<file path="src/rtl/alu_issue_if.sv">
// Request, ALU-side and response signals of the single-issue ALU front end.
// The slave modport is the issue unit; the master modport is its environment.
interface alu_issue_if #(
    parameter int N = 32
);
    logic         in_valid;
    logic         in_ready;
    logic [3:0]   op;
    logic [3:0]   cond;
    logic         set_flags;
    logic [N-1:0] a_in;
    logic [N-1:0] b_in;
    logic [N-1:0] alu_a;
    logic [N-1:0] alu_b;
    logic [3:0]   alu_sel;
    logic [N-1:0] alu_result;
    logic         alu_z;
    logic         alu_n;
    logic         alu_v;
    logic         out_valid;
    logic         out_ready;
    logic [N-1:0] out_result;
    logic         out_exec;
    logic         out_wb;
    logic         out_err;
    logic [2:0]   flags;

    modport slave (
        input  in_valid, op, cond, set_flags, a_in, b_in,
        input  alu_result, alu_z, alu_n, alu_v, out_ready,
        output in_ready, alu_a, alu_b, alu_sel,
        output out_valid, out_result, out_exec, out_wb, out_err, flags
    );

    modport master (
        output in_valid, op, cond, set_flags, a_in, b_in,
        output alu_result, alu_z, alu_n, alu_v, out_ready,
        input  in_ready, alu_a, alu_b, alu_sel,
        input  out_valid, out_result, out_exec, out_wb, out_err, flags
    );
endinterface

</file>
<file path="src/rtl/alu_issue.sv">
// Single-issue ALU front end: accept, one EXEC cycle, hold response.
// Conditions are checked against the NZV flag register at accept time.
module alu_issue #(
    parameter int N = 32
) (
    input  logic       clk,
    input  logic       rst_n,
    alu_issue_if.slave bus
);
    typedef enum logic [1:0] {S_IDLE, S_EXEC, S_RESP} state_t;

    state_t       r_state;
    state_t       w_next;
    logic [N-1:0] r_alu_a;
    logic [N-1:0] r_alu_b;
    logic [3:0]   r_alu_sel;
    logic [3:0]   r_op;
    logic         r_sf;
    logic         r_ok;
    logic         r_ill;
    logic [N-1:0] r_out_result;
    logic         r_out_exec;
    logic         r_out_wb;
    logic         r_out_err;
    logic [2:0]   r_flags;
    logic         w_accept;
    logic         w_legal;
    logic         w_cond_ok;
    logic [3:0]   w_sel;
    logic         w_upd;
    logic         w_arith;

    assign w_accept = (r_state == S_IDLE) & bus.in_valid;
    assign w_legal  = (bus.op <= 4'd8);
    assign w_arith  = (r_op <= 4'd2);
    assign w_upd    = r_ok & (r_sf | (r_op == 4'd2));

    // flags are {N,Z,V}
    always_comb begin
        w_cond_ok = 1'b0;
        case (bus.cond)
            4'd0:    w_cond_ok = r_flags[1];
            4'd1:    w_cond_ok = ~r_flags[1];
            4'd2:    w_cond_ok = r_flags[2];
            4'd3:    w_cond_ok = ~r_flags[2];
            4'd4:    w_cond_ok = r_flags[0];
            4'd5:    w_cond_ok = ~r_flags[0];
            4'd14:   w_cond_ok = 1'b1;
            default: w_cond_ok = 1'b0;
        endcase
    end

    always_comb begin
        w_sel = 4'd0;
        case (bus.op)
            4'd0:       w_sel = 4'd1;
            4'd1, 4'd2: w_sel = 4'd2;
            4'd3, 4'd4, 4'd5, 4'd6,
            4'd7, 4'd8: w_sel = bus.op;
            default:    w_sel = 4'd0;
        endcase
    end

    always_ff @(posedge clk or negedge rst_n) begin
        if (!rst_n) r_state <= S_IDLE;
        else        r_state <= w_next;
    end

    always_comb begin
        w_next = r_state;
        unique case (r_state)
            S_IDLE:  if (bus.in_valid) w_next = S_EXEC;
            S_EXEC:  w_next = S_RESP;
            S_RESP:  if (bus.out_ready) w_next = S_IDLE;
            default: w_next = S_IDLE;
        endcase
    end

    always_ff @(posedge clk or negedge rst_n) begin
        if (!rst_n) begin
            r_alu_a      <= '0;
            r_alu_b      <= '0;
            r_alu_sel    <= 4'd0;
            r_op         <= 4'd0;
            r_sf         <= 1'b0;
            r_ok         <= 1'b0;
            r_ill        <= 1'b0;
            r_out_result <= '0;
            r_out_exec   <= 1'b0;
            r_out_wb     <= 1'b0;
            r_out_err    <= 1'b0;
            r_flags      <= 3'b000;
        end else if (w_accept) begin
            r_alu_a   <= bus.a_in;
            r_alu_b   <= bus.b_in;
            r_alu_sel <= (w_legal & w_cond_ok) ? w_sel : 4'd0;
            r_op      <= bus.op;
            r_sf      <= bus.set_flags;
            r_ok      <= w_legal & w_cond_ok;
            r_ill     <= ~w_legal;
        end else if (r_state == S_EXEC) begin
            r_out_result <= r_ok ? bus.alu_result : '0;
            r_out_exec   <= r_ok;
            r_out_wb     <= r_ok & (r_op != 4'd2);
            r_out_err    <= r_ill;
            // V only tracks add/sub overflow; logic ops leave it alone
            if (w_upd)
                r_flags <= {bus.alu_n, bus.alu_z,
                            w_arith ? bus.alu_v : r_flags[0]};
        end
    end

    assign bus.in_ready   = (r_state == S_IDLE);
    assign bus.out_valid  = (r_state == S_RESP);
    assign bus.alu_a      = r_alu_a;
    assign bus.alu_b      = r_alu_b;
    assign bus.alu_sel    = r_alu_sel;
    assign bus.out_result = r_out_result;
    assign bus.out_exec   = r_out_exec;
    assign bus.out_wb     = r_out_wb;
    assign bus.out_err    = r_out_err;
    assign bus.flags      = r_flags;
endmodule

</file>
<file path="src/flat_wrapper.sv">
// flat-port wrapper written by rule: the top's interface ports become plain ports
module alu_issue_flat 
#(
    parameter int N = 32
)
  (clk, rst_n, bus_in_valid, bus_op, bus_cond, bus_set_flags, bus_a_in, bus_b_in, bus_alu_result, bus_alu_z, bus_alu_n, bus_alu_v, bus_out_ready, bus_in_ready, bus_alu_a, bus_alu_b, bus_alu_sel, bus_out_valid, bus_out_result, bus_out_exec, bus_out_wb, bus_out_err, bus_flags);
  alu_issue_if #(.N(N)) bus_i ();
  input  logic clk;
  input  logic rst_n;
  input wire logic [$bits(bus_i.in_valid)-1:0] bus_in_valid;
  input wire logic [$bits(bus_i.op)-1:0] bus_op;
  input wire logic [$bits(bus_i.cond)-1:0] bus_cond;
  input wire logic [$bits(bus_i.set_flags)-1:0] bus_set_flags;
  input wire logic [$bits(bus_i.a_in)-1:0] bus_a_in;
  input wire logic [$bits(bus_i.b_in)-1:0] bus_b_in;
  input wire logic [$bits(bus_i.alu_result)-1:0] bus_alu_result;
  input wire logic [$bits(bus_i.alu_z)-1:0] bus_alu_z;
  input wire logic [$bits(bus_i.alu_n)-1:0] bus_alu_n;
  input wire logic [$bits(bus_i.alu_v)-1:0] bus_alu_v;
  input wire logic [$bits(bus_i.out_ready)-1:0] bus_out_ready;
  output wire logic [$bits(bus_i.in_ready)-1:0] bus_in_ready;
  output wire logic [$bits(bus_i.alu_a)-1:0] bus_alu_a;
  output wire logic [$bits(bus_i.alu_b)-1:0] bus_alu_b;
  output wire logic [$bits(bus_i.alu_sel)-1:0] bus_alu_sel;
  output wire logic [$bits(bus_i.out_valid)-1:0] bus_out_valid;
  output wire logic [$bits(bus_i.out_result)-1:0] bus_out_result;
  output wire logic [$bits(bus_i.out_exec)-1:0] bus_out_exec;
  output wire logic [$bits(bus_i.out_wb)-1:0] bus_out_wb;
  output wire logic [$bits(bus_i.out_err)-1:0] bus_out_err;
  output wire logic [$bits(bus_i.flags)-1:0] bus_flags;
  assign bus_i.in_valid = bus_in_valid;
  assign bus_i.op = bus_op;
  assign bus_i.cond = bus_cond;
  assign bus_i.set_flags = bus_set_flags;
  assign bus_i.a_in = bus_a_in;
  assign bus_i.b_in = bus_b_in;
  assign bus_i.alu_result = bus_alu_result;
  assign bus_i.alu_z = bus_alu_z;
  assign bus_i.alu_n = bus_alu_n;
  assign bus_i.alu_v = bus_alu_v;
  assign bus_i.out_ready = bus_out_ready;
  assign bus_in_ready = bus_i.in_ready;
  assign bus_alu_a = bus_i.alu_a;
  assign bus_alu_b = bus_i.alu_b;
  assign bus_alu_sel = bus_i.alu_sel;
  assign bus_out_valid = bus_i.out_valid;
  assign bus_out_result = bus_i.out_result;
  assign bus_out_exec = bus_i.out_exec;
  assign bus_out_wb = bus_i.out_wb;
  assign bus_out_err = bus_i.out_err;
  assign bus_flags = bus_i.flags;
  alu_issue #(.N(N)) u_core (.clk(clk), .rst_n(rst_n), .bus(bus_i));
endmodule
</file>
<file path="config.mk">
export PLATFORM = asap7
export DESIGN_NAME = alu_issue_flat
export DESIGN_NICKNAME = d
export VERILOG_FILES = /design/src/rtl/alu_issue_if.sv /design/src/rtl/alu_issue.sv /design/src/flat_wrapper.sv
export SDC_FILE = /design/constraint.sdc
export NUM_CORES = 1
export LEC_CHECK = 0
export BUFFER_PORTS_ARGS = -buffer_cell BUFx2_ASAP7_75t_R
export CAP_MARGIN = 20
export CORE_MARGIN = 1
export CORE_UTILIZATION = 51
export CORNER = TC
export DETAILED_ROUTE_END_ITERATION = 10
export GPL_TIMING_DRIVEN = 0
export PLACE_DENSITY = 0.89
export SKIP_LAST_GASP = 1
export SYNTH_ARGS = -nofsm -noshare
export SYNTH_HDL_FRONTEND = slang
export SYNTH_SLANG_ARGS = --single-unit
</file>
<file path="constraint.sdc">
# times in ps, capacitances in fF
create_clock -name clk -period 300 [get_ports clk]
set_input_delay 60 -clock clk [delete_from_list [all_inputs] [get_ports clk]]
set_output_delay 60 -clock clk [all_outputs]
set_load 5 [all_outputs]
</file>
<file path="asap7_excerpts/config.mk">
# Some lines of asap7/config.mk
# The design's config.mk overrides what is set with ?=.
export DONT_USE_CELLS          = *x1p*_ASAP7* *xp*_ASAP7*
export DONT_USE_CELLS          += SDF* ICG*
export IO_PLACER_H             ?= M4
export IO_PLACER_V             ?= M5
export MIN_ROUTING_LAYER       ?= M2
export MIN_CLK_ROUTING_LAYER   ?= M4
export MAX_ROUTING_LAYER       ?= M7
</file>
<file path="asap7_excerpts/tech.lef">
# Some lines of asap7/lef/asap7_tech_1x_201209.lef
LAYER M1
  TYPE ROUTING ;
  DIRECTION VERTICAL ;
  PITCH 0.036 ;
  WIDTH 0.018 ;
END M1
LAYER M2
  TYPE ROUTING ;
  DIRECTION HORIZONTAL ;
  WIDTH 0.018 ;
  PITCH 0.045 0.036 ;
END M2
LAYER M3
  TYPE ROUTING ;
  DIRECTION VERTICAL ;
  PITCH 0.036 ;
  WIDTH 0.018 ;
END M3
LAYER M4
  TYPE ROUTING ;
  DIRECTION HORIZONTAL ;
  PITCH 0.048 ;
  WIDTH 0.024 ;
END M4
LAYER M5
  TYPE ROUTING ;
  DIRECTION VERTICAL ;
  PITCH 0.048 ;
  WIDTH 0.024 ;
END M5
LAYER M6
  TYPE ROUTING ;
  DIRECTION HORIZONTAL ;
  PITCH 0.064 ;
  WIDTH 0.032 ;
END M6
LAYER M7
  TYPE ROUTING ;
  DIRECTION VERTICAL ;
  PITCH 0.064 ;
  WIDTH 0.032 ;
  TYPE ROUTING ;
  DIRECTION VERTICAL ;
END M7
# Some lines of asap7/lef/asap7sc7p5t_28_R_1x_220121a.lef
SITE asap7sc7p5t
  CLASS CORE ;
  SIZE 0.054 BY 0.270 ;
END asap7sc7p5t
</file>
<file path="asap7_excerpts/setRC.tcl">
# Some lines of asap7/setRC.tcl
# kohm/um and fF/um, for estimates until the routed wires are extracted.
set_layer_rc -layer M2 -resistance 4.62311E-02 -capacitance 1.84542E-01
set_layer_rc -layer M3 -resistance 3.63251E-02 -capacitance 1.53955E-01
set_layer_rc -layer M4 -resistance 2.03083E-02 -capacitance 1.89434E-01
set_layer_rc -layer M5 -resistance 1.93005E-02 -capacitance 1.71593E-01
set_layer_rc -layer M6 -resistance 1.18619E-02 -capacitance 1.76146E-01
set_layer_rc -layer M7 -resistance 1.25311E-02 -capacitance 1.47030E-01
set_wire_rc -signal -resistance 3.23151E-02 -capacitance 1.73323E-01
set_wire_rc -clock -resistance 5.13971E-02 -capacitance 1.44549E-01
</file>
<file path="asap7_excerpts/cells.lib">
/* Excerpt of the cell library that the flow read, with its values unchanged. Cells: for some kinds
   of gate, the type with the most instances after synthesis of the first run. It also covers part
   of the worst setup path after synthesis of the first run. Some of that path's arcs have their
   delay table, in full. The other tables are samples, cut to their first index points. Units and
   nominal conditions, the same in each file, are given once. Other cells, attributes and tables are
   omitted. */
/* asap7/lib/NLDM/asap7sc7p5t_AO_RVT_TT_nldm_211120.lib.gz */
library (asap7sc7p5t_AO_RVT_TT_nldm_211120) {
  delay_model : table_lookup;
  capacitive_load_unit (1,ff);
  leakage_power_unit : "1pW";
  time_unit : "1ps";
  voltage_unit : "1V";
  nom_temperature : 25;
  nom_voltage : 0.7;
  operating_conditions (PVT_0P7V_25C) {
    process : 1;
    temperature : 25;
    voltage : 0.7;
  }
  power_lut_template (power_template_7x7_x1) {
    variable_1 : input_transition_time;
    variable_2 : total_output_net_capacitance;
  }
  cell (AO21x1_ASAP7_75t_R) {
    area : 0.08748;
    leakage_power () {
      value : 121.333;
    }
    pin (Y) {
      direction : output;
      function : "(A1 * A2) + (B)";
      internal_power () {
        related_pin : "B";
        when : "(!A1 * !A2)";
        rise_power (power_template_7x7_x1) {
          index_1 ("5, 10, 20");
          index_2 ("0.72, 1.44, 2.88");
          values ( \
            "0.101072, 0.105126, 0.108445", \
            "0.096912, 0.100737, 0.104178", \
            "0.092836, 0.0960597, 0.100402" \
          );
        }
      }
    }
    pin (A1) {
      direction : input;
      capacitance : 0.556025;
    }
    pin (A2) {
      direction : input;
      capacitance : 0.57002;
    }
    pin (B) {
      direction : input;
      capacitance : 0.570737;
    }
  }
}
/* asap7/lib/NLDM/asap7sc7p5t_INVBUF_RVT_TT_nldm_220122.lib.gz */
library (asap7sc7p5t_INVBUF_RVT_TT_nldm_211120) {
  cell (INVx1_ASAP7_75t_R) {
    area : 0.04374;
    leakage_power () {
      value : 51.1588;
    }
    pin (Y) {
      direction : output;
      function : "!A";
    }
    pin (A) {
      direction : input;
      capacitance : 0.619928;
    }
  }
}
/* asap7/lib/NLDM/asap7sc7p5t_SEQ_RVT_TT_nldm_220123.lib */
library (asap7sc7p5t_SEQ_RVT_TT_nldm_220123) {
  lu_table_template (delay_template_7x7) {
    variable_1 : input_net_transition;
    variable_2 : total_output_net_capacitance;
  }
  power_lut_template (passive_power_template_7x1) {
    variable_1 : input_transition_time;
  }
  cell (DFFASRHQNx1_ASAP7_75t_R) {
    area : 0.37908;
    leakage_power () {
      value : 288.555;
    }
    pin (QN) {
      direction : output;
      function : "IQN";
      timing () {
        related_pin : "CLK";
        timing_sense : non_unate;
        timing_type : rising_edge;
        cell_fall (delay_template_7x7) {
          index_1 ("5, 10, 20, 40, 80, 160, 320");
          index_2 ("0.72, 1.44, 2.88, 5.76, 11.52, 23.04, 46.08");
          values ( \
            "52.3163, 58.133, 67.2161, 80.6453, 102.26, 141.037, 216.121", \
            "54.0278, 59.8579, 68.9454, 82.3745, 103.994, 142.767, 217.848", \
            "57.3852, 63.2169, 72.3062, 85.7377, 107.359, 146.133, 221.215", \
            "63.0432, 68.8819, 77.9739, 91.4094, 113.046, 151.79, 226.828", \
            "71.2421, 77.1001, 86.1947, 99.6339, 121.274, 160.028, 235.072", \
            "82.509, 88.3227, 97.4044, 110.844, 132.466, 171.227, 246.26", \
            "97.6352, 103.419, 112.47, 125.896, 147.549, 186.348, 261.403" \
          );
        }
      }
    }
    pin (CLK) {
      direction : input;
      capacitance : 0.462899;
      internal_power () {
        when : "(!D * !RESETN * !SETN * !QN)";
        rise_power (passive_power_template_7x1) {
          index_1 ("5, 10");
          values ( \
            "0.267014, 0.264108" \
          );
        }
      }
    }
    pin (D) {
      direction : input;
      capacitance : 0.561679;
    }
    pin (RESETN) {
      direction : input;
      capacitance : 0.73979;
    }
    pin (SETN) {
      direction : input;
      capacitance : 1.07945;
    }
    ff (IQN,IQNN) {
      clear : "!SETN";
      clocked_on : "CLK";
      next_state : "!D";
      preset : "!RESETN";
    }
  }
}
/* asap7/lib/NLDM/asap7sc7p5t_SIMPLE_RVT_TT_nldm_211120.lib.gz */
library (asap7sc7p5t_SIMPLE_RVT_TT_nldm_211120) {
  lu_table_template (delay_template_7x7_x1) {
    variable_1 : input_net_transition;
    variable_2 : total_output_net_capacitance;
  }
  cell (AND2x2_ASAP7_75t_R) {
    area : 0.08748;
    leakage_power () {
      value : 149.786;
    }
    pin (Y) {
      direction : output;
      function : "(A * B)";
    }
    pin (A) {
      direction : input;
      capacitance : 0.483326;
    }
    pin (B) {
      direction : input;
      capacitance : 0.526322;
    }
  }
  cell (NAND2x2_ASAP7_75t_R) {
    area : 0.1458;
    pin (Y) {
      direction : output;
      function : "(!A) + (!B)";
      timing () {
        related_pin : "B";
        timing_sense : negative_unate;
        timing_type : combinational;
        cell_rise (delay_template_7x7_x1) {
          index_1 ("5, 10, 20, 40, 80, 160, 320");
          index_2 ("1.44, 2.88, 5.76, 11.52, 23.04, 46.08, 92.16");
          values ( \
            "8.55846, 11.6375, 17.5814, 29.141, 52.0179, 97.6616, 188.907", \
            "10.295, 13.3457, 19.2224, 30.8196, 53.7091, 99.3381, 190.594", \
            "13.4508, 16.9193, 22.8014, 34.3481, 57.3793, 103.087, 194.19", \
            "17.9853, 22.6464, 30.0821, 42.0118, 64.8345, 110.384, 201.503", \
            "24.4276, 30.8978, 40.9095, 56.0028, 79.8764, 125.16, 216.191", \
            "33.6499, 42.5444, 56.2274, 77.4247, 108.551, 155.981, 247.081", \
            "47.8284, 59.1631, 78.1231, 107.036, 149.713, 212.42, 307.624" \
          );
        }
      }
    }
    pin (A) {
      direction : input;
      capacitance : 1.92205;
    }
    pin (B) {
      direction : input;
      capacitance : 2.03952;
    }
  }
}
</file>
# The excerpt's cells in the synthesized netlist of the first run
synth_cell_usage:
  columns: ["lib_cell", "n", "total_area_um2"]
  rows:
  - ["INVx1", 118, 5.161]
  - ["DFFASRHQNx1", 115, 43.594]
  - ["AO21x1", 107, 9.360]
  - ["AND2x2", 68, 5.949]
  - ["NAND2x2", 1, 0.146]
  - ["other types (20)", 100, 9.390]
  - ["all cells", 509, 73.600]

# Worst setup path after synthesis of the first run, arc by arc
# No wires, ideal clock.
synth_path_start:
  path_type: "register to register"
  launch_clk_at_ps: 0.0
synth_path_arcs:
  columns: ["lib_cell", "pins", "edges", "input_slew_ps", "fanout", "output_load_fF", "cell_delay_ps", "out_arrival_ps"]
  rows:
  - ["DFFASRHQNx1", "CLK->QN", "rise->fall", 0.0, 4, 3.57, 68.7, 68.7]
  - ["AND2x4", "A->Y", "fall->fall", 42.6, 2, 7.04, 36.4, 105.1]
  - ["NAND2x2", "B->Y", "fall->rise", 17.4, 9, 6.07, 22.5, 127.6]
  - ["INVx3", "A->Y", "rise->fall", 33.4, 7, 4.98, 17.0, 144.6]
  - ["BUFx6f", "A->Y", "fall->fall", 18.9, 10, 5.94, 23.2, 167.8]
  - ["BUFx6f", "A->Y", "fall->fall", 11.6, 10, 8.88, 22.5, 190.3]
  - ["OAI22x1", "A2->Y", "fall->rise", 14.8, 1, 0.56, 12.4, 202.7]
synth_path_end:
  arrival_ps: 202.7
  required_ps: 272.1
  setup_slack_ps: 69.3

==> metrics.yaml, run 1 <==
status:
  status: "complete, no violations"
synth:
  synthSimpleGateAreaFrac_pct: 15.35
  synth_most_common_cell: "INVx1"
  seq_area_frac_synth_pct: 59.23
  synth.largest_area_cell: "DFFASRHQNx1"
  synthArstFlopShare_pct: 100.0
  synth_xor_area_share_pct: 0.4358
  ys_warn_count: 1
  synthCells: 509
  netlist_area_um2: 73.60
  synth_top_area_share_pct: 59.23
  synth_ff_type: "DFFASRHQNx1"
  syn_area_per_cell_um2: 0.1446
  synth-compound-area-share_pct: 14.92
  synth_fa_ha_area_share_pct: 0
  synthTopCellsByCount: "118 x INVx1, 115 x DFFASRHQNx1, 107 x AO21x1"
  netlist-cell-type-count: 25
  synth_top_cells_by_area: "DFFASRHQNx1 59%, AO21x1 13%, AND2x2 8.1%"
  synth_seq_cells: 115
  synth_comb_area_leader: "simple AND/OR/NAND/NOR gates"
min_path:
  hp-class: "input pin to asynchronous set/reset pin"
clock_network:
  clock_sinks: 115
  cts_max_level: 4
  path_clk_slew_ps: 13
  clock_latency_ps: 82
  cts_root_buf: "BUFx4"
  cts.repair.resized: 0
  cts_inserted_buffers: 17
  cts_tree: "done"
  cts_buffer_depth: 2
global_routing:
  track_usage_pct: 10.78
  grt_overflow: 0
  grt_max_degree: 47
  first_global_vias: 5484
  grt_pass1_wl_um: 2665
setup_path:
  ff2ff_setup_slack_ps: 44
  r2r_start: "u_core.r_state[1]$_DFFE_PN0P_"
  critPathLaunch: "u_core.r_state[1]$_DFFE_PN0P_"
  reg2reg_to: "u_core.bus.alu_a[21]$_DFFE_PN0P_"
  start_kind: "flip-flop"
  cp_data_arrival_time_ps: 222
  cp_max_fo: 3
  worst_ep_required_time_ps: 240
  r2r_cells: 7
  crit_path_end_kind: "output port"
  criticalPathCategory: "flip-flop to output port"
power_and_ir_drop:
  p_sw_share_pct: 39.37
  p_leak_uw: 0.07613
  power.internal_uw: 1489
  pwr-share-seq_pct: 31.1
  p_clk_share_pct: 21.3
  power_density_nw_per_um2: 23680
  vdd_drop_max_uv: 6070
  switchingPower_uw: 967.0
  power_frac_comb_pct: 47.6
sta:
  rsz0062_at_grt: "false"
  drv_slew: 0
  worst_slew_pin_slew_ps: 88.42
  post-route-period-util_pct: 93.97
  fin_skew_ps: 4.307
  tns_ps: 0
  maxSlewHeadroom_pct: 72.37
  post-route-min-period_ps: 281.9
  timing.fmax_ghz: 3.547
  finalSetupViolCount: 0
  final_hold_viol_count: 0
floorplanning:
  dieWidth_um: 14.01
  start_util_pct: 51.91
  fp.dieH_um: 14.01
  core_area_um2: 141.8
  ioPinCount: 220
  core.rowCount: 44
  die_area_um2: 196.4
run:
  cap_violations: 0
placed_design:
  finalWeightedCongestion: 0.5905
  dp.cells: 932
  place_hpwl_um: 1310
  port_buffers: 219
layout:
  final_util_pct: 73.14
  instances_no_fill: 966
  syn_to_final_growth_pct: 40.89
  diodes: 0
  drive_gt1_share_pct: 41.00
  finalNetCount: 980
detailed_routing:
  wl_m3_um: 723
  drtAntennaViolNets: 0
  first_iter_violations: 156
  drtPass1Iterations: 4
  drc: 0
  wl_m4_um: 309
  vias: 5772
  wl_um: 1689
  top_layer: "M5"
  vias_per_cell: 5.975
  avgRoutedWirePerCell_um: 1.748
  wirelength_m2_um: 545
worst max-delay path, cell delays in order (launching register included):
cell	delay (ps)
DFFASRHQNx1	61
BUFx3	27
AND2x4	22
BUFx2	28
stage by stage:
step	cell area (um^2)	worst slack (ps)	hold WS (ps)	total power, uW
2_1_floorplan	78.59	69.31	38.84	1605
3_3_place_gp	97.12	41.85	56.62	1918
3_5_place_dp	98.01	48.48	57.30	1934
4_1_cts	103.5	3.080	1.992	2461
5_1_grt	103.7	9.386	1.076	2531
6_report	103.7	18.10	3.416	2456
layout make-up:
class                   count  area [um^2]
fillers                   685        38.08
repair buffers            226        17.23
multi-input cells         248        22.60
tie cells                 115        5.030
inverters                 120        5.293
clock inverters             1      0.07290
plain buffers              25        2.070
well taps                  88        2.566
clock buffers              28        5.234
flip-flops and latches    115        43.59
power groups by stage:
stage	clock (uW)	combinational, uW	sequential [uW]
2_1_floorplan	0	842	763
3_3_place_gp	0	1150	769
3_5_place_dp	0	1160	774
4_1_cts	528	1170	766
5_1_grt	545	1210	772
6_report	524	1170	763
state kept, by name (all words and copies together), names as in the netlist, 2 cells and up:
| name | cells |
|---|---|
| u_core.bus.alu_sel | 4 |
| u_core.r_op | 4 |
| u_core.bus.out_result | 32 |
| u_core.bus.alu_a | 32 |
| u_core.bus.flags | 3 |
| u_core.r_state | 2 |
| u_core.bus.alu_b | 32 |
logic make-up (layout without fill, tap and decap cells):
| group | Yosys count | count (layout) |
|---|---|---|
| buffers and inverters | 145 | 400 |
| and+or+nand+nor | 126 | 126 |
| AOI/OAI and AO/OA | 120 | 120 |
| DFF | 115 | 115 |
| xor gates and xnor gates | 2 | 2 |
| other | 1 | 115 |
cells in the final DEF (no fill, tap or decap):
cell,count
BUFx2,240
INVx1,118
DFFASRHQNx1,115
TIEHIx1,115
AO21x1,107
AND2x2,68
AND3x1,33
BUFx10,21
BUFx3,9
OR3x1,9
NOR2x1,5
OAI22x1,5
BUFx8,4
OA21x2,3
OR4x1,3
AND2x4,2
INVx3,2
BUFx6f,2
AND4x1,2
OA211x2,2
NAND2x1,2
OAI21x1,2
XOR2x2,2
BUFx24,2
NAND2x2,1
INVx2,1
OR5x1,1
AOI21x1,1
BUFx4,1
routing by layer:
layer / vias to the layer above / GRT usage (%)
M7: - / 0
M6: 0 / 0
M5: 0 / 4.817
M4: 116 / 7.298
M3: 542 / 19.37
M2: 2940 / 22.36
M1: 2174 / -
how the worst max path moves through the flow:
stage                                              endpoint  slack [ps]
after floorplan           u_core.bus.alu_sel[0]$_DFFE_PN0P_          69
after global placement     u_core.bus.alu_b[23]$_DFFE_PN0P_          42
after detailed placement  u_core.bus.alu_sel[0]$_DFFE_PN0P_          48
after CTS                                     bus_out_valid           3
after global routing                           bus_in_ready           9
final                                          bus_in_ready          18
what timing repair did:
action	CTS	global route
setup endpoints to repair	0	1
setup buffers	0	1
hold buffers	3	1
endpoints found under the hold margin	26	1
No activity file was read; power rests on OpenSTA's default activity.
==> run 2, diff against run 1 <==
- PLACE_DENSITY: 0.89 -> unset
- PLACE_DENSITY_LB_ADDON: unset -> 0.15
==> run 2 against run 1 <==
Effect of this change: clock power up 5.0%; power increased by 0.74%; via count fell by 1.4%; clock-buffer cell count unchanged; cell count is 0.52% higher; critical path type unchanged; clock skew grew 2.7 ps; worst setup slack got worse by 3.9 ps; wire length shrank 2.8%; largest cell class unchanged; cell area up 0.52%; combinational power hardly changed.
==> metrics.yaml, run 2 (synthesis results as in run 1) <==
detailed_routing:
  first_iter_violations: 146  # -6.4%
  avgRoutedWirePerCell_um: 1.690  # -3.3%
  vias_per_cell: 5.863  # -1.9%
  drtPass1Iterations: 4  # unchanged
  wl_um: 1641  # -2.8%
  drtAntennaViolNets: 0  # unchanged
  drc: 0  # unchanged
  vias: 5693  # -1.4%
layout:
  finalNetCount: 982  # +0.20%
  layout_commonest_cell: "BUFx2"
  drive_gt1_share_pct: 41.45  # +0.45 points
  multi_input_area_um2: 22.60  # unchanged
  instances_no_fill: 971  # +0.52%
  ff_latch_area_um2: 43.59  # unchanged
  mostFrequentLayoutCells: "241 x BUFx2, 117 x INVx1, 115 x DFFASRHQNx1, 115 x TIEHIx1, 107 x AO21x1"
  syn_to_final_growth_pct: 41.62
  fin_area_um2: 104.2  # +0.52%
  diodes: 0  # unchanged
  fillCellCount: 750  # +9.5%
run:
  cap_violations: 0  # unchanged
min_path:
  hp-class: "input pin to flip-flop"
sta:
  post-route-min-period_ps: 285.8  # +3.879 ps
  maxSlewHeadroom_pct: 78.69  # +6.3 points
  holdWs_ps: 5.600  # +2.184 ps
  worst_slew_pin_slew_ps: 68.20  # -20.22 ps
  finalSetupViolCount: 0  # unchanged
  timing.fmax_ghz: 3.499  # -1.4%
  tns_ps: 0  # unchanged
  drv_slew: 0  # unchanged
  final_hold_viol_count: 0  # unchanged
  setup_slack_ps: 14.22  # -3.879 ps
  post-route-period-util_pct: 95.26  # +1.3 points
  rsz0062_at_grt: "false"
  fin_skew_ps: 7.025  # +2.718 ps
setup_path:
  cp_data_arrival_time_ps: 226  # +4 ps
  cp_max_fo: 3  # unchanged
  cpMaxStageDelayCell: "DFFASRHQNx1"
  start_kind: "flip-flop"
  criticalPathCategory: "flip-flop to output port"
  crit_path_end_kind: "output port"
  slowest_delay_ps: 72  # +11 ps
  crit_chain: "INVx2 > AND2x2 > BUFx2"
  worst_ep_required_time_ps: 240  # about the same
clock_network:
  cts_tree: "done"
  cts_inserted_buffers: 17  # unchanged
  cts_max_level: 4  # unchanged
  path_clk_slew_ps: 14  # about the same
  cts_root_buf: "BUFx4"
  cts_buffer_depth: 2  # unchanged
  clock_latency_ps: 84  # +2 ps
  clock_sinks: 115  # unchanged
floorplanning:
  fp.dieH_um: 14.01  # unchanged
  start_util_pct: 51.91  # unchanged
  core_area_um2: 141.8  # unchanged
  dieWidth_um: 14.01  # unchanged
  ioPinCount: 220  # unchanged
  core.rowCount: 44  # unchanged
  die_area_um2: 196.4  # unchanged
placed_design:
  placed_cell_area_um2: 98.01  # unchanged
  finalWeightedCongestion: 0.5796  # -1.8%
  place_hpwl_um: 1286  # -1.8%
  dp.cells: 932  # unchanged
  place_ws_ps: 49.20  # +0.7198 ps
  port_buffers: 219  # unchanged
global_routing:
  grt_pass1_wl_um: 2579  # -3.2%
  grt_overflow: 0  # unchanged
  first_global_vias: 5578  # +1.7%
  track_usage_pct: 10.40  # -0.38 points
  grt_max_degree: 49  # +4.3%
power_and_ir_drop:
  vdd_drop_max_uv: 7124  # +17%
  p_leak_uw: 0.07681  # +0.90%
  power_density_nw_per_um2: 23740  # +0.22%
status:
  status: "complete, no violations"
==> run 2: metrics by stage <==
step	power (uW)	utilization [%]
after floorplan	1605	-
after global placement	1915	68.50
after detailed placement	1929	69.13
after CTS	2486	73.46
after global routing	2554	73.52
final	2474	73.52
==> run 2: path summary, 6_finish.rpt <==
check	start	end	slack (ps)	depth (start not counted)
setup / recovery	u_core.r_state[1]$_DFFE_PN0P_	bus_out_valid	14	3
hold / removal	bus_op[2]	u_core.r_op[2]$_DFFE_PN0P_	6	2
setup reg to reg	u_core.r_state[0]$_DFFE_PN0P_	u_core.bus.alu_sel[0]$_DFFE_PN0P_	48	6
hold reg to reg	u_core.bus.out_wb$_DFFE_PN0P_	u_core.bus.out_wb$_DFFE_PN0P_	57	1
max in group asynchronous	rst_n	u_core.bus.out_result[19]$_DFFE_PN0P_	203	4
min in group asynchronous	rst_n	u_core.bus.out_result[26]$_DFFE_PN0P_	12	3
==> run 2: final cells by class <==
cell class,instances,area share [%]
Tap cell,88,2.462
Inverter,120,5.092
Buffer,25,1.986
Clock inverter,4,0.3077
Multi-Input combinational cell,248,21.68
Clock buffer,28,5.148
Sequential cell,115,41.82
Tie cell,115,4.826
Timing Repair Buffer,228,16.67
==> run 2: routing by layer <==
metal	routed length (um)	global-route usage [%]	up-vias
M7	0	0	-
M6	0	0	0
M5	103	4.414	0
M4	265	5.977	126
M3	721	19.15	489
M2	550	22.21	2897
M1	-	-	2181
==> run 2: where the power goes <==
| group | internal, uW | leakage, uW | switching (uW) |
|---|---|---|---|
| registers | 693 | 0.0186 | 70.7 |
| logic | 443 | 0.0499 | 718 |
| clock network | 368 | 0.00825 | 182 |
| total | 1500 | 0.0768 | 970 |
==> run 2: what timing repair did <==
action,CTS,global route
endpoints found under the hold margin,22,1
hold buffers,5,1
endpoints found under the setup margin,1,1
resized for setup,0,1
gates cloned,0,0
setup buffers,1,0
==> run 2: worst max-delay path, delay by kind of cell, from the launching register on <==
kind | cells | cell delay, ps
DFF | 1 | 72
and+or+nand+nor | 1 | 23
buffers and inverters | 2 | 45
==> run 3, diff against run 2 <==
- CORE_MARGIN: 1 -> unset
- REMOVE_ABC_BUFFERS: unset -> 1
==> run 3 against run 2 <==
Effect of this change: clock power down 4.5%; die area unchanged; register-to-register slack got worse by 39 ps; global-route usage decreased by 0.14 points; clock-buffer cell count is 2 higher; sequential cell count stayed put; combinational power barely moved; critical endpoint is now u_core.bus.alu_b[11]$_DFFE_PN0P_; largest cell class unchanged.
==> metrics.yaml, run 3 (synthesis results as in run 1) <==
status:
  status: "complete, no violations"
placed_design:
  placed_cell_area_um2: 95.94  # -2.1%
  finalWeightedCongestion: 0.5574  # -3.8%
  port_buffers: 219  # unchanged
  place_hpwl_um: 1152  # -10%
detailed_routing:
  vias: 5620  # -1.3%
  wl_um: 1637  # -0.24%
  drc: 0  # unchanged
  vias_per_cell: 5.947  # +1.4%
  drtAntennaViolNets: 0  # unchanged
  drtPass1Iterations: 4  # unchanged
  avgRoutedWirePerCell_um: 1.732  # +2.5%
  first_iter_violations: 169  # +16%
sta:
  maxSlewHeadroom_pct: 27.66  # -51 points
  post-route-period-util_pct: 97.16  # +1.9 points
  holdWs_ps: 3.071  # -2.529 ps
  finalSetupViolCount: 0  # unchanged
  post-route-min-period_ps: 291.5  # +5.690 ps
  final_hold_viol_count: 0  # unchanged
  worst_slew_pin_slew_ps: 231.5  # +163.3 ps
  rsz0062_at_grt: "false"
  fin_skew_ps: 3.893  # -3.132 ps
  timing.fmax_ghz: 3.431  # -2.0%
  drv_slew: 0  # unchanged
floorplanning:
  core_area_um2: 141.8  # unchanged
  core.rowCount: 44  # unchanged
  start_util_pct: 51.91  # unchanged
  fp.dieH_um: 14.01  # unchanged
  die_area_um2: 196.4  # unchanged
  dieWidth_um: 14.01  # unchanged
  ioPinCount: 220  # unchanged
layout:
  fin_area_um2: 102.1  # -2.1%
  drive_gt1_share_pct: 39.56  # -1.9 points
  multi_input_area_um2: 22.83  # +1.0%
  ff_latch_area_um2: 43.59  # unchanged
  layout_commonest_cell: "BUFx2"
  fillCellCount: 757  # +0.93%
  diodes: 0  # unchanged
  finalNetCount: 957  # -2.5%
  mostFrequentLayoutCells: "225 x BUFx2, 117 x INVx1, 115 x DFFASRHQNx1, 115 x TIEHIx1, 107 x AO21x1"
  syn_to_final_growth_pct: 38.67
clock_network:
  cts_tree: "done"
  path_clk_slew_ps: 13  # about the same
  cts_root_buf: "BUFx4"
  cts_max_level: 4  # unchanged
  clock_latency_ps: 81  # -3 ps
  clock_sinks: 115  # unchanged
  cts_buffer_depth: 2  # unchanged
  cts_inserted_buffers: 17  # unchanged
setup_path:
  cp_max_fo: 39  # +36
  crit_path_end_kind: "flip-flop"
  r2r_start: "u_core.r_state[0]$_DFFE_PN0P_"
  worst_ep_required_time_ps: 372  # +132 ps
  endpoint: "u_core.bus.alu_b[11]$_DFFE_PN0P_"
  reg2reg_to: "u_core.bus.alu_b[11]$_DFFE_PN0P_"
  ff2ff_setup_slack_ps: 9  # -39 ps
  critPathLaunch: "u_core.r_state[0]$_DFFE_PN0P_"
  r2r_cells: 5  # -1
  criticalPathCategory: "flip-flop to flip-flop"
  cp_data_arrival_time_ps: 364  # +138 ps
  start_kind: "flip-flop"
run:
  cap_violations: 0  # unchanged
power_and_ir_drop:
  power_density_nw_per_um2: 23710  # -0.10%
  report.power.total_uw: 2420  # -2.2%
  p_leak_uw: 0.07367  # -4.1%
  vdd_drop_max_uv: 5762  # -19%
global_routing:
  grt_overflow: 0  # unchanged
  first_global_vias: 5364  # -3.8%
  track_usage_pct: 10.26  # -0.14 points
  grt_pass1_wl_um: 2552  # -1.0%
  grt_max_degree: 80  # +63%
min_path:
  hp-class: "input pin to asynchronous set/reset pin"
run 3: cell count changes in the layout (fill, tap and decap cells not counted), sizes merged:
cell / previous run / this run
INV: 124 / 122
NAND2: 3 / 5
BUF: 281 / 255
run 3: power by group:
group | internal (uW) | switching [uW] | total [uW]
registers | 693 | 70.8 | 764
clock network | 354 | 172 | 525
logic | 413 | 718 | 1130
total | 1460 | 960 | 2420
run 3: metrics by stage:
step	utilization (%)	worst slack (ps)	setup TNS, ps	cells
after floorplan	-	-93.33	-6853	598
after global placement	67.04	-151.7	-11083	905
after detailed placement	67.67	-153.5	-11306	907
after CTS	71.94	3.923	0	943
after global routing	71.99	0.9721	0	945
final	71.99	8.532	0	945
run 3: critical path, stage by stage (launching register included):
cell	delay, ps
DFFASRHQNx1	75
AND2x4	35
NAND2x2	51
INVx5	51
AND2x2	37
AO21x1	22
run 3: final cells by class:
cell class | count | area share, %
clock buffer | 30 | 5.214
clock inverter | 1 | 0.07143
inverter | 120 | 5.271
multi-input combinational | 250 | 22.37
sequential | 115 | 42.71
tap | 88 | 2.514
tie | 115 | 4.929
timing repair buffer | 225 | 16.81
timing repair inverter | 1 | 0.1000
run 3: what timing repair did:
action | CTS | global route
setup endpoints to repair | 79 | 65
cloned | 2 | 1
setup buffers | 0 | 1
gates resized for setup | 5 | 3
hold buffers | 3 | 0
pin swaps | 1 | 0
endpoints found under the hold margin | 26 | 0
run 3: worst min path at each step:
stage,cells past startpoint,end,from
6_report,2,u_core.bus.out_result[27]$_DFFE_PN0P_,rst_n
3_3_place_gp,1,u_core.bus.out_wb$_DFFE_PN0P_,u_core.bus.out_wb$_DFFE_PN0P_
2_1_floorplan,0,u_core.bus.alu_a[0]$_DFFE_PN0P_,rst_n
5_1_grt,2,u_core.bus.flags[1]$_DFFE_PN0P_,rst_n
4_1_cts,2,u_core.bus.flags[1]$_DFFE_PN0P_,rst_n
3_5_place_dp,1,u_core.bus.out_wb$_DFFE_PN0P_,u_core.bus.out_wb$_DFFE_PN0P_
run 3: per-layer routing:
layer  GRT usage, %  up-vias  wire length (um)
M7                0        -                 0
M6                0        0                 0
M5            5.284        0               114
M4            6.322      123               263
M3            17.87      475               705
M2            21.91     2890               554
M1                -     2132                 -
